## src/rtl/dht11_read_scheduler.sv

```systemverilog
// dht11_read_scheduler
//   Schedules read sequences on a DHT11 reader. A sequence starts after a
//   periodic interval or earlier on request. Each attempt is checked for
//   timeout and checksum. A failed attempt is retried after a minimum gap.
//   The final result is published over a valid/ready handshake.
//
// Parameters
//   CLK_FREQ   clock frequency in Hz
//   PERIOD_MS  nominal interval between read sequences
//   GAP_MS     minimum spacing between two sensor_start pulses
//   TIMEOUT_MS maximum wait from sensor_start to sensor_done
//   MAX_RETRY  retries after a failed attempt (0 = no retries)
//
// Ports
//   clk, reset_n    clock, asynchronous active-low reset
//   enable          periodic scheduling allowed
//   force_req       one-cycle request for an early read
//   sensor_start    one-cycle start pulse to the reader
//   sensor_done     one-cycle pulse, sensor_frame valid
//   sensor_frame    {hum_int, hum_dec, temp_int, temp_dec, checksum}
//   result_valid/result_ready  result handshake
//   result_hum, result_temp    integer bytes of the last captured frame
//   result_status   00 ok, 01 checksum fail, 10 timeout
//   err_count       saturating count of failed attempts
module dht11_read_scheduler #(
    parameter int unsigned CLK_FREQ   = 12_000_000,
    parameter int unsigned PERIOD_MS  = 2000,
    parameter int unsigned GAP_MS     = 1000,
    parameter int unsigned TIMEOUT_MS = 30,
    parameter int unsigned MAX_RETRY  = 3
) (
    input  logic        clk,
    input  logic        reset_n,
    input  logic        enable,
    input  logic        force_req,
    output logic        sensor_start,
    input  logic        sensor_done,
    input  logic [39:0] sensor_frame,
    output logic        result_valid,
    input  logic        result_ready,
    output logic [7:0]  result_hum,
    output logic [7:0]  result_temp,
    output logic [1:0]  result_status,
    output logic [7:0]  err_count
);

    // Cycle counts are computed in 64 bits: ms * Hz overflows 32 bits at
    // the default settings.
    localparam longint unsigned PERIOD_L = (64'(PERIOD_MS)  * 64'(CLK_FREQ)) / 64'd1000;
    localparam longint unsigned GAP_L    = (64'(GAP_MS)     * 64'(CLK_FREQ)) / 64'd1000;
    localparam longint unsigned TO_L     = (64'(TIMEOUT_MS) * 64'(CLK_FREQ)) / 64'd1000;

    localparam int unsigned PERIOD_CYC = 32'(PERIOD_L);
    localparam int unsigned GAP_CYC    = 32'(GAP_L);
    localparam int unsigned TO_CYC     = 32'(TO_L);

    localparam int unsigned PW = (PERIOD_CYC > 1) ? $clog2(PERIOD_CYC + 1) : 1;
    localparam int unsigned GW = (GAP_CYC    > 1) ? $clog2(GAP_CYC + 1)    : 1;
    localparam int unsigned TW = (TO_CYC     > 1) ? $clog2(TO_CYC + 1)     : 1;
    localparam int unsigned RW = (MAX_RETRY  > 1) ? $clog2(MAX_RETRY + 1)  : 1;

    typedef enum logic [2:0] {
        IDLE,
        WAIT_PERIOD,
        START,
        WAIT_DONE,
        CHECK,
        BACKOFF,
        PUBLISH
    } state_t;

    state_t        state;
    state_t        next_state;

    logic [PW-1:0] period_cnt;
    logic [GW-1:0] gap_cnt;
    logic [TW-1:0] to_cnt;
    logic [RW-1:0] retry_cnt;
    logic          force_pending;
    logic          timed_out;
    logic [39:0]   frame_reg;

    logic          period_done;
    logic          gap_ok;
    logic          timeout_hit;
    logic [7:0]    csum_calc;
    logic          csum_ok;
    logic          attempt_fail;
    logic          retry_left;
    logic [1:0]    check_status;

    assign period_done  = (period_cnt == PW'(PERIOD_CYC - 1));
    assign gap_ok       = (gap_cnt >= GW'(GAP_CYC));
    // The last waiting cycle is the timeout cycle; a coinciding done is lost.
    assign timeout_hit  = (state == WAIT_DONE) && (to_cnt == TW'(TO_CYC - 1));
    assign csum_calc    = frame_reg[39:32] + frame_reg[31:24] + frame_reg[23:16] + frame_reg[15:8];
    assign csum_ok      = (csum_calc == frame_reg[7:0]);
    assign attempt_fail = timed_out || !csum_ok;
    assign retry_left   = (retry_cnt < RW'(MAX_RETRY));
    assign check_status = timed_out ? 2'b10 : (csum_ok ? 2'b00 : 2'b01);

    always_ff @(posedge clk or negedge reset_n) begin
        if (!reset_n) begin
            state <= IDLE;
        end else begin
            state <= next_state;
        end
    end

    always_comb begin
        next_state   = state;
        sensor_start = 1'b0;
        result_valid = 1'b0;
        case (state)
            IDLE: begin
                if (enable) begin
                    next_state = WAIT_PERIOD;
                end else if (force_pending && gap_ok) begin
                    next_state = START;
                end
            end
            WAIT_PERIOD: begin
                if (!enable) begin
                    next_state = IDLE;
                end else if (period_done || (force_pending && gap_ok)) begin
                    next_state = START;
                end
            end
            START: begin
                sensor_start = 1'b1;
                next_state   = WAIT_DONE;
            end
            WAIT_DONE: begin
                if (timeout_hit || sensor_done) begin
                    next_state = CHECK;
                end
            end
            CHECK: begin
                if (attempt_fail && retry_left) begin
                    next_state = BACKOFF;
                end else begin
                    next_state = PUBLISH;
                end
            end
            BACKOFF: begin
                if (gap_ok) begin
                    next_state = START;
                end
            end
            PUBLISH: begin
                result_valid = 1'b1;
                if (result_ready) begin
                    next_state = enable ? WAIT_PERIOD : IDLE;
                end
            end
            default: next_state = IDLE;
        endcase
    end

    always_ff @(posedge clk or negedge reset_n) begin
        if (!reset_n) begin
            period_cnt    <= '0;
            gap_cnt       <= '0;
            to_cnt        <= '0;
            retry_cnt     <= '0;
            force_pending <= 1'b0;
            timed_out     <= 1'b0;
            frame_reg     <= '0;
            result_hum    <= '0;
            result_temp   <= '0;
            result_status <= '0;
            err_count     <= '0;
        end else begin
            // Cleared whenever outside WAIT_PERIOD, so every entry starts at 0.
            if (state == WAIT_PERIOD) begin
                period_cnt <= period_cnt + PW'(1);
            end else begin
                period_cnt <= '0;
            end

            // Counts cycles since the last start, holding once the gap is met.
            if (sensor_start) begin
                gap_cnt <= GW'(1);
            end else if (!gap_ok) begin
                gap_cnt <= gap_cnt + GW'(1);
            end

            if (sensor_start) begin
                force_pending <= 1'b0;
            end else if (force_req) begin
                force_pending <= 1'b1;
            end

            case (state)
                START: begin
                    to_cnt    <= '0;
                    timed_out <= 1'b0;
                    // A new sequence forgets frames from earlier sequences.
                    if (retry_cnt == '0) begin
                        frame_reg <= '0;
                    end
                end
                WAIT_DONE: begin
                    to_cnt <= to_cnt + TW'(1);
                    if (timeout_hit) begin
                        timed_out <= 1'b1;
                    end else if (sensor_done) begin
                        frame_reg <= sensor_frame;
                    end
                end
                CHECK: begin
                    if (attempt_fail && (err_count != 8'hFF)) begin
                        err_count <= err_count + 8'd1;
                    end
                    if (attempt_fail && retry_left) begin
                        retry_cnt <= retry_cnt + RW'(1);
                    end else begin
                        result_hum    <= frame_reg[39:32];
                        result_temp   <= frame_reg[23:16];
                        result_status <= check_status;
                        retry_cnt     <= '0;
                    end
                end
                default: ;
            endcase
        end
    end

endmodule

```

## config.mk

```make
export PLATFORM = ihp-sg13g2
export DESIGN_NAME = dht11_read_scheduler
export DESIGN_NICKNAME = d
export VERILOG_FILES = /design/src/rtl/dht11_read_scheduler.sv
export SDC_FILE = /design/constraint.sdc
export NUM_CORES = 1
export LEC_CHECK = 0
export BUFFER_PORTS_ARGS = -buffer_cell sg13g2_buf_2
export CAP_MARGIN = 20
export CORE_UTILIZATION = 45
export CTS_CLUSTER_SIZE = 5
export DETAILED_ROUTE_END_ITERATION = 10
export GPL_TIMING_DRIVEN = 0
export PLACE_DENSITY_LB_ADDON = 0.25
export SETUP_SLACK_MARGIN = 0.1
export SYNTH_ARGS = -nofsm -noshare
export SYNTH_HDL_FRONTEND = slang
export SYNTH_SLANG_ARGS = --single-unit
```

## constraint.sdc

```tcl
create_clock -name clk -period 4.1 [get_ports clk]
set_clock_uncertainty 0.15 [all_clocks]
set_input_delay 0.205 -clock clk [delete_from_list [all_inputs] [get_ports clk]]
set_output_delay 0.205 -clock clk [all_outputs]
set_load 0.01 [all_outputs]
```

==> parameters.txt, run 1 <==
Parameter                              Value

Power
  Cell Int Power    0.00428 W
  Logic pwr share    0.312
  Switching part of the total power    0.286
  Reported net switching power    0.00171 W
  Worst IR Drop VDD    8890 µV
  Overall power    0.00599 W
  Pwr Density    345 nW/µm²
  Clock share of power    0.278
  Static leakage power    949 nW
  Portion of total power attributed to sequential cells    0.410

Global routing
  Pin count of the biggest net entering global routing    17
  Global-route wire length before repair    43.0 mm
  Vias in the first global route    6755
  Leftover overflow at the end of global routing    0
  Combined global-route utilization of all metal layers    0.0823
  Number of antenna violations at the first check in global routing    0

CTS
  CTS tree    done
  Number of buffers on the longest clock path    3
  Number of sinks driven by the clock tree    141
  Source-to-sink clock delay at the later pin of the worst-skew pair    0.37 ns
  CTS buffer count    49
  H-tree level count    5
  Setup Fix Bufs, Post-CTS    0
  Clock transition at the registers of the reported paths    0.03 ns
  Clock root buffer    sg13g2_buf_8

Min path
  Depth of the worst hold-timing path    4
  Hold-critical path endpoint    state[2]$_DFFE_PN0P_
  Startpoint of the most critical hold path    sensor_done
  HP Class    in2reg

Critical path
  Highest net fanout along the worst path    8
  Kind of critical path    reg2reg
  Family with the most delay on the worst path    buffers and inverters
  Cell chain of the critical path    buf_16, xor2_1, xnor2_1, mux2_2, a221oi_1, nor3_1, a221oi_1, nor2_1, mux2_1, a21o_1, buf_4, a21oi_2, buf_8, buf_1, buf_16, buf_1, mux2_1
  Required time reported for the critical path endpoint    4.19 ns
  Worst path max stage delay    0.29 ns
  Critical Path End Type    register
  Slowest cell on the critical path    sg13g2_buf_1
  Element type at the critical path start    register
  Worst flop-to-flop path startpoint    frame_reg[17]$_DFFE_PN0P_
  Worst setup slack for register-to-register paths    0.80 ns
  Arrival time of data at the critical path endpoint    3.40 ns
  End of the worst register-to-register path    result_hum[6]$_DFFE_PN0P_
  Depth of the worst register-to-register path    17
  Buf+Inv Stages, Crit Path    6

Yosys
  Net count of the mapped netlist    910
  XOR/XNOR Fraction of Synth Area    0.0868
  Dominant register cell in the synthesized netlist    sg13g2_dfrbpq_1
  Distinct cell type count after synthesis    34
  Number of synthesis warnings    1
  Biggest area contributors in the synthesized netlist    sg13g2_dfrbpq_1 49%, sg13g2_nand3_1 4.7%, sg13g2_o21ai_1 4.6%
  Multiplexer share of the synthesized area    0.0402
  Post-synthesis share of cell area spent on and, or, nand and nor gates    0.196
  Largest area contributor in the synthesized netlist    sg13g2_dfrbpq_1
  Compound-Gate Fraction of Synth Area    0.109
  Area fraction of the dominant cell type after synthesis    0.492
  Synth Area per Inst    16.3 µm²
  Cell Area, Synth    14000 µm²
  Main combinational cell family by area after synthesis    simple AND/OR/NAND/NOR gates
  Count of mapped cells out of synthesis    864
  Sequential cell area fraction in the yosys report    0.492
  Register bit count reported by yosys    141

Route
  Drt drc    0
  Vias per Instance    5.98
  Total length of routed wires    27.2 mm
  Detailed-router iteration count before antenna repair    5
  Count of antenna-violating nets left after detailed routing    0
  Routed wire length per instance    24.8 µm
  Detailed router's first-iteration violation count    288
  Number of vias in the routed layout    6532

Floorplan
  Area enclosed by the die boundary    44800 µm²
  Row cnt    46
  Horizontal die dimension    212 µm
  Core ar.    30600 µm²
  Number of placed I/O pins    74
  Chip Height    212 µm
  Tap Cells    0
  Initial core utilization    0.459

Timing
  RSZ-0062 raised after global routing    no
  Hold slack    0.0810 ns
  Number of max-fanout violations in the final report    1
  Final Critical Period    3.30 ns
  Worst slew margin relative to its limit    0.861
  Slew of the pin with the lowest slew margin    0.349 ns
  F_max    0.303 GHz
  Part of the cycle the worst path needs    0.805
  Total Neg Setup Slack    0 ns
  Final setup viols    0
  Final count of hold timing violations    0
  Slew Limit Fails    0

Placement
  Cell area reported after detailed placement    15100 µm²
  Number of buffers inserted by port buffering    72
  Detailed placement HPWL    20.0 mm
  Inst Count DP    989
  GPL Wtd Cong    0.455

Layout
  Share of final-layout standard cells stronger than drive strength 1    0.128
  Fin cells    1093
  Fill cell count    1627
  P&R area growth vs syn    23.5%
  Post-layout nets    1128
  Count of antenna diodes in the layout    0
  Final instance area    17300 µm²
  Flip-flop count of the largest register after layout    40

Run status
  Violated checks    max-fanout violations
  Status    finished with violations

Job
  Max Cap Viol    0
-- cell usage after synthesis (20+ instances only) --
| cell type | instances |
|---|---|
| sg13g2_dfrbpq_1 | 141 |
| sg13g2_inv_1 | 85 |
| sg13g2_nor2_1 | 82 |
| sg13g2_nand3_1 | 72 |
| sg13g2_o21ai_1 | 71 |
| sg13g2_buf_1 | 51 |
| sg13g2_xnor2_1 | 44 |
| sg13g2_nand2_1 | 43 |
| sg13g2_xor2_1 | 40 |
| sg13g2_mux2_1 | 30 |
| sg13g2_a21oi_1 | 29 |
| sg13g2_nor3_1 | 25 |
| sg13g2_a22oi_1 | 20 |
-- what timing repair did --
action | 4_1_cts | 5_1_grt
resized for setup | 0 | 0
hold endpoints to repair | 41 | 1
hold buffers | 41 | 1
-- cells by family (layout without fill, tap and decap cells) --
family	after synthesis	in the layout
AOI/OAI and AO/OA	150	150
xor gates and xnor gates	84	84
buffers and inverters	150	379
DFF	141	141
muxes	31	31
and+or+nand+nor	308	308
-- power by group through the flow --
| stage | registers, W | logic, W | clock network, W |
|---|---|---|---|
| finish | 0.00246 | 0.00187 | 0.00167 |
| global route | 0.00248 | 0.00207 | 0.00175 |
| CTS | 0.00245 | 0.00185 | 0.00168 |
| detailed placement | 0.00247 | 0.00181 | 0 |
| global placement | 0.00247 | 0.00171 | 0 |
| floorplan | 0.00245 | 0.00130 | 0 |
-- worst register-to-register path, stage delays in order, from the launching register on --
cell and delay (ns):
sg13g2_dfrbpq_1 0.21, sg13g2_buf_16 0.09, sg13g2_xor2_1 0.14, sg13g2_xnor2_1 0.24, sg13g2_mux2_2 0.25, sg13g2_a221oi_1 0.17, sg13g2_nor3_1 0.10, sg13g2_a221oi_1 0.23
sg13g2_nor2_1 0.09, sg13g2_mux2_1 0.16, sg13g2_a21o_1 0.13, sg13g2_buf_4 0.10, sg13g2_a21oi_2 0.08, sg13g2_buf_8 0.09, sg13g2_buf_1 0.29, sg13g2_buf_16 0.16
sg13g2_buf_1 0.26, sg13g2_mux2_1 0.23
-- per-stage QoR --
step / utilization / setup WS (ns)
6_report: 0.566 / 0.798
2_1_floorplan: - / 1.76
5_1_grt: 0.566 / 0.536
4_1_cts: 0.566 / 0.806
3_3_place_gp: 0.480 / 1.54
3_5_place_dp: 0.492 / 0.841
-- placed cells by master (no fill, tap or decap), drive strengths merged --
cell type,n
or4,4
a21o,19
nand4,18
nor2b,2
or2,6
nor2,83
and4,10
and3,7
a22oi,20
a221oi,9
buf,239
nor3,26
xor2,40
nand3,72
mux2,31
or3,4
inv,98
and2,15
a21oi,31
nand3b,2
o21ai,71
dlygate4sd3,42
nand2b,8
xnor2,44
dfrbpq,141
nand2,43
nor4,8
-- cell type report --
type                    count  area, µm²  share of cell area
repair buffers            167       1720              0.0994
inverters                  85        463              0.0267
flip-flops and latches    141       6910               0.398
clock inverters            13       70.8             0.00408
clock buffers              49       1500              0.0867
plain buffers              65        621              0.0358
multi-input cells         573       6060               0.349
-- layer usage --
metal,up-vias,GRT usage,wire length (µm),share of wire
Metal1,3481,-,-,-
Metal2,2950,0.201,14400,0.53
Metal3,101,0.134,12200,0.45
Metal4,0,0.000791,557,0.021
Metal5,-,0,0,0
-- how the worst max path moves through the flow --
| stage | end | slack, ns | from | cells past startpoint |
|---|---|---|---|---|
| 3_3_place_gp | result_hum[4]$_DFFE_PN0P_ | 1.54 | frame_reg[17]$_DFFE_PN0P_ | 15 |
| 5_1_grt | result_hum[4]$_DFFE_PN0P_ | 0.54 | frame_reg[17]$_DFFE_PN0P_ | 17 |
| 4_1_cts | result_hum[4]$_DFFE_PN0P_ | 0.81 | frame_reg[17]$_DFFE_PN0P_ | 17 |
| 3_5_place_dp | result_hum[2]$_DFFE_PN0P_ | 0.84 | frame_reg[17]$_DFFE_PN0P_ | 17 |
| 6_report | result_hum[6]$_DFFE_PN0P_ | 0.80 | frame_reg[17]$_DFFE_PN0P_ | 17 |
| 2_1_floorplan | result_hum[4]$_DFFE_PN0P_ | 1.76 | frame_reg[17]$_DFFE_PN0P_ | 15 |
Power figures use the tool's default switching activity.
==> inputs of run 2 (changes only) <==
--- a/config.mk
+++ b/config.mk
@@ -5,6 +5,7 @@
 export SDC_FILE = /design/constraint.sdc
 export NUM_CORES = 1
 export LEC_CHECK = 0
+export ABC_AREA = 1
 export BUFFER_PORTS_ARGS = -buffer_cell sg13g2_buf_2
 export CAP_MARGIN = 20
 export CORE_UTILIZATION = 45
==> constraint.sdc (replaced) <==
create_clock -name clk -period 3.4 [get_ports clk]
set_clock_uncertainty 0.15 [all_clocks]
set_input_delay 0.17 -clock clk [delete_from_list [all_inputs] [get_ports clk]]
set_output_delay 0.17 -clock clk [all_outputs]
set_load 0.01 [all_outputs]
==> parameters.txt, run 2 <==
Parameter                              Value

Route
  Detailed-router iteration count before antenna repair    4
  Count of antenna-violating nets left after detailed routing    0
  Total length of routed wires    26.5 mm
  Total length of routed Metal4 wires    663 µm
  Routed wire length per instance    23.5 µm
  Wire length on Metal2    14.0 mm
  Routed Metal3 length    11.8 mm
  Drt drc    0
  Vias per Instance    5.76
  Number of vias in the routed layout    6500
  Detailed router's first-iteration violation count    313

Min path
  Depth of the worst hold-timing path    5
  Hold-critical path endpoint    state[2]$_DFFE_PN0P_
  Startpoint of the most critical hold path    result_ready
  HP Class    in2reg

Layout
  Most common cell after layout, fill and taps aside    sg13g2_inv_1
  Area of all sequential standard cells    6910 µm²
  Flip-flop count of the largest register after layout    40
  Count of antenna diodes in the layout    0
  Leading cell types in the layout, fill and taps excluded    153 x sg13g2_inv_1, 141 x sg13g2_dfrbpq_1, 101 x sg13g2_nand3_1
  Share of final-layout standard cells stronger than drive strength 1    0.186
  Final instance area    16900 µm²
  Post-layout nets    1164
  Fill cell count    1555
  P&R area growth vs syn    24.3%
  Area used by multi-input combinational logic    5430 µm²

Timing
  Final setup viols    0
  Part of the cycle the worst path needs    0.858
  Final count of hold timing violations    0
  RSZ-0062 raised after global routing    no
  Final Critical Period    2.92 ns
  Total Neg Setup Slack    0 ns
  Slew of the pin with the lowest slew margin    0.298 ns
  Slew Limit Fails    0
  Worst slew margin relative to its limit    0.881
  Number of max-fanout violations in the final report    1
  F_max    0.343 GHz

Global routing
  Pin count of the biggest net entering global routing    17
  Combined global-route utilization of all metal layers    0.0826
  Leftover overflow at the end of global routing    0
  Number of antenna violations at the first check in global routing    0
  Global-route wire length before repair    41.0 mm
  Vias in the first global route    6590

Floorplan
  Tap Cells    0
  Area enclosed by the die boundary    43500 µm²
  Row cnt    45
  Chip Height    209 µm
  Number of placed I/O pins    74
  Initial core utilization    0.460
  Core ar.    29500 µm²
  Horizontal die dimension    209 µm

Critical path
  Highest net fanout along the worst path    8
  Family with the most delay on the worst path    simple AND/OR/NAND/NOR gates
  Slowest cell on the critical path    sg13g2_dfrbpq_1
  Worst setup slack for register-to-register paths    0.48 ns
  Buf+Inv Stages, Crit Path    6
  Arrival time of data at the critical path endpoint    3.01 ns
  Worst path max stage delay    0.25 ns
  Critical Path End Type    register
  End of the worst register-to-register path    result_hum[5]$_DFFE_PN0P_
  Worst flop-to-flop path startpoint    frame_reg[17]$_DFFE_PN0P_
  Required time reported for the critical path endpoint    3.50 ns
  Cell chain of the critical path    inv_2, nand2_2, nand3_1, nand2_2, nand2_1, nand3_1, nand3_1, o21ai_1, nand2_2, nand2_2, xnor2_1, nand2b_1, nand3_1, nor2_1, nor2b_2, nand3_1, buf_4, nand2_2, buf_8, buf_1, buf_16, buf_1, nand3_1, nand2_2
  Depth of the worst register-to-register path    24
  Element type at the critical path start    register
  Kind of critical path    reg2reg

Yosys
  Number of synthesis warnings    1
  Count of mapped cells out of synthesis    901
  Biggest area contributors in the synthesized netlist    sg13g2_dfrbpq_1 51%, sg13g2_nand3_1 6.8%, sg13g2_o21ai_1 5.8%
  Largest area contributor in the synthesized netlist    sg13g2_dfrbpq_1
  Net count of the mapped netlist    947
  Cell Area, Synth    13600 µm²
  Sequential cell area fraction in the yosys report    0.509
  Dominant register cell in the synthesized netlist    sg13g2_dfrbpq_1
  Top cells by count, synth    141 x sg13g2_dfrbpq_1, 140 x sg13g2_inv_1, 101 x sg13g2_nand3_1
  Register bit count reported by yosys    141
  Synth Area per Inst    15.1 µm²
  Distinct cell type count after synthesis    30
  Top-count cell post-synth    sg13g2_dfrbpq_1
  Area fraction of the dominant cell type after synthesis    0.509

CTS
  Source-to-sink clock delay at the later pin of the worst-skew pair    0.37 ns
  CTS tree    done
  Clock root buffer    sg13g2_buf_8
  CTS-repair resized insts    0
  Number of buffers on the longest clock path    3
  Clock transition at the registers of the reported paths    0.03 ns
  H-tree level count    5
  CTS buffer count    49
  Number of sinks driven by the clock tree    141

Placement
  Number of buffers inserted by port buffering    73
  Detailed placement HPWL    19.9 mm
  Cell area reported after detailed placement    14600 µm²
  GPL Wtd Cong    0.521

Power
  Worst IR Drop VDD    12000 µV
  Static leakage power    909 nW
  Pwr Density    400 nW/µm²

Job
  Max Cap Viol    0

Run status
  Violated checks    max-fanout violations
  Status    finished with violations
[run 2: repair_timing]
item,CTS,global route
setup buffers,0,0
endpoints found under the hold margin,42,0
hold buffers,42,0
[run 2: area by class of cell]
type / count / share of cell area
clock inverter: 13 / 0.00420
inverter: 150 / 0.0504
clock buffer: 49 / 0.0892
sequential: 141 / 0.410
multi-input combinational: 579 / 0.322
timing repair buffer: 166 / 0.102
buffer: 31 / 0.0230
[run 2: worst reg2reg max path: stages (launching register included)]
cell             delay, ns
sg13g2_dfrbpq_1       0.25
sg13g2_inv_2          0.06
sg13g2_nand2_2        0.05
sg13g2_nand3_1        0.11
sg13g2_nand2_2        0.08
sg13g2_nand2_1        0.07
sg13g2_nand3_1        0.07
sg13g2_nand3_1        0.13
sg13g2_o21ai_1        0.19
sg13g2_nand2_2        0.09
sg13g2_nand2_2        0.06
sg13g2_xnor2_1        0.10
sg13g2_nand2b_1       0.09
sg13g2_nand3_1        0.11
sg13g2_nor2_1         0.09
sg13g2_nor2b_2        0.12
sg13g2_nand3_1        0.08
sg13g2_buf_4          0.12
sg13g2_nand2_2        0.06
sg13g2_buf_8          0.08
sg13g2_buf_1          0.19
sg13g2_buf_16         0.13
sg13g2_buf_1          0.16
sg13g2_nand3_1        0.14
sg13g2_nand2_2        0.06
[run 2: worst max path at each step]
| stage | start | end | slack [ns] | depth (start not counted) |
|---|---|---|---|---|
| after detailed placement | frame_reg[17]$_DFFE_PN0P_ | result_temp[6]$_DFFE_PN0P_ | 0.45 | 25 |
| after floorplan | frame_reg[17]$_DFFE_PN0P_ | result_hum[0]$_DFFE_PN0P_ | 1.29 | 24 |
| after global placement | frame_reg[17]$_DFFE_PN0P_ | result_hum[1]$_DFFE_PN0P_ | 0.91 | 22 |
| after CTS | frame_reg[17]$_DFFE_PN0P_ | result_temp[6]$_DFFE_PN0P_ | 0.44 | 25 |
| final | frame_reg[17]$_DFFE_PN0P_ | result_hum[5]$_DFFE_PN0P_ | 0.48 | 24 |
| after global routing | frame_reg[17]$_DFFE_PN0P_ | result_temp[5]$_DFFE_PN0P_ | 0.16 | 29 |
[run 2: metrics by stage]
step / total power (W) / utilization / setup slack (ns) / instances / hold WS (ns)
after global routing: 0.00707 / 0.572 / 0.162 / 1129 / 0.0476
after global placement: 0.00459 / 0.483 / 0.906 / 974 / 0.119
after CTS: 0.00677 / 0.572 / 0.442 / 1129 / 0.00698
after detailed placement: 0.00472 / 0.495 / 0.452 / 1025 / 0.127
after floorplan: 0.00413 / - / 1.29 / 901 / 0.109
final: 0.00674 / 0.572 / 0.483 / 1129 / 0.0348
[run 2: metal layers]
metal,global-route usage,part of all wire,up-vias
Metal5,0,0.0018,-
Metal4,0,0.025,6
Metal3,0.135,0.44,118
Metal1,-,-,3474
Metal2,0.202,0.53,2902
[run 2: logic make-up (layout without fill, tap and decap cells)]
kind of cell,count (synthesis),in the layout,share of synthesized area
buffers and inverters,181,409,0.0912
and+or+nand+nor,404,404,0.261
AOI/OAI and AO/OA,134,134,0.0949
xor gates and xnor gates,41,41,0.0439
DFF,141,141,0.509
[run 2: power breakdown]
| part | total (W) | switching (W) | internal [W] |
|---|---|---|---|
| combinational | 0.00186 | 0.00111 | 0.000748 |
| sequential | 0.00288 | 0.000152 | 0.00273 |
| clock | 0.00200 | 0.000597 | 0.00140 |
| total | 0.00674 | 0.00186 | 0.00488 |
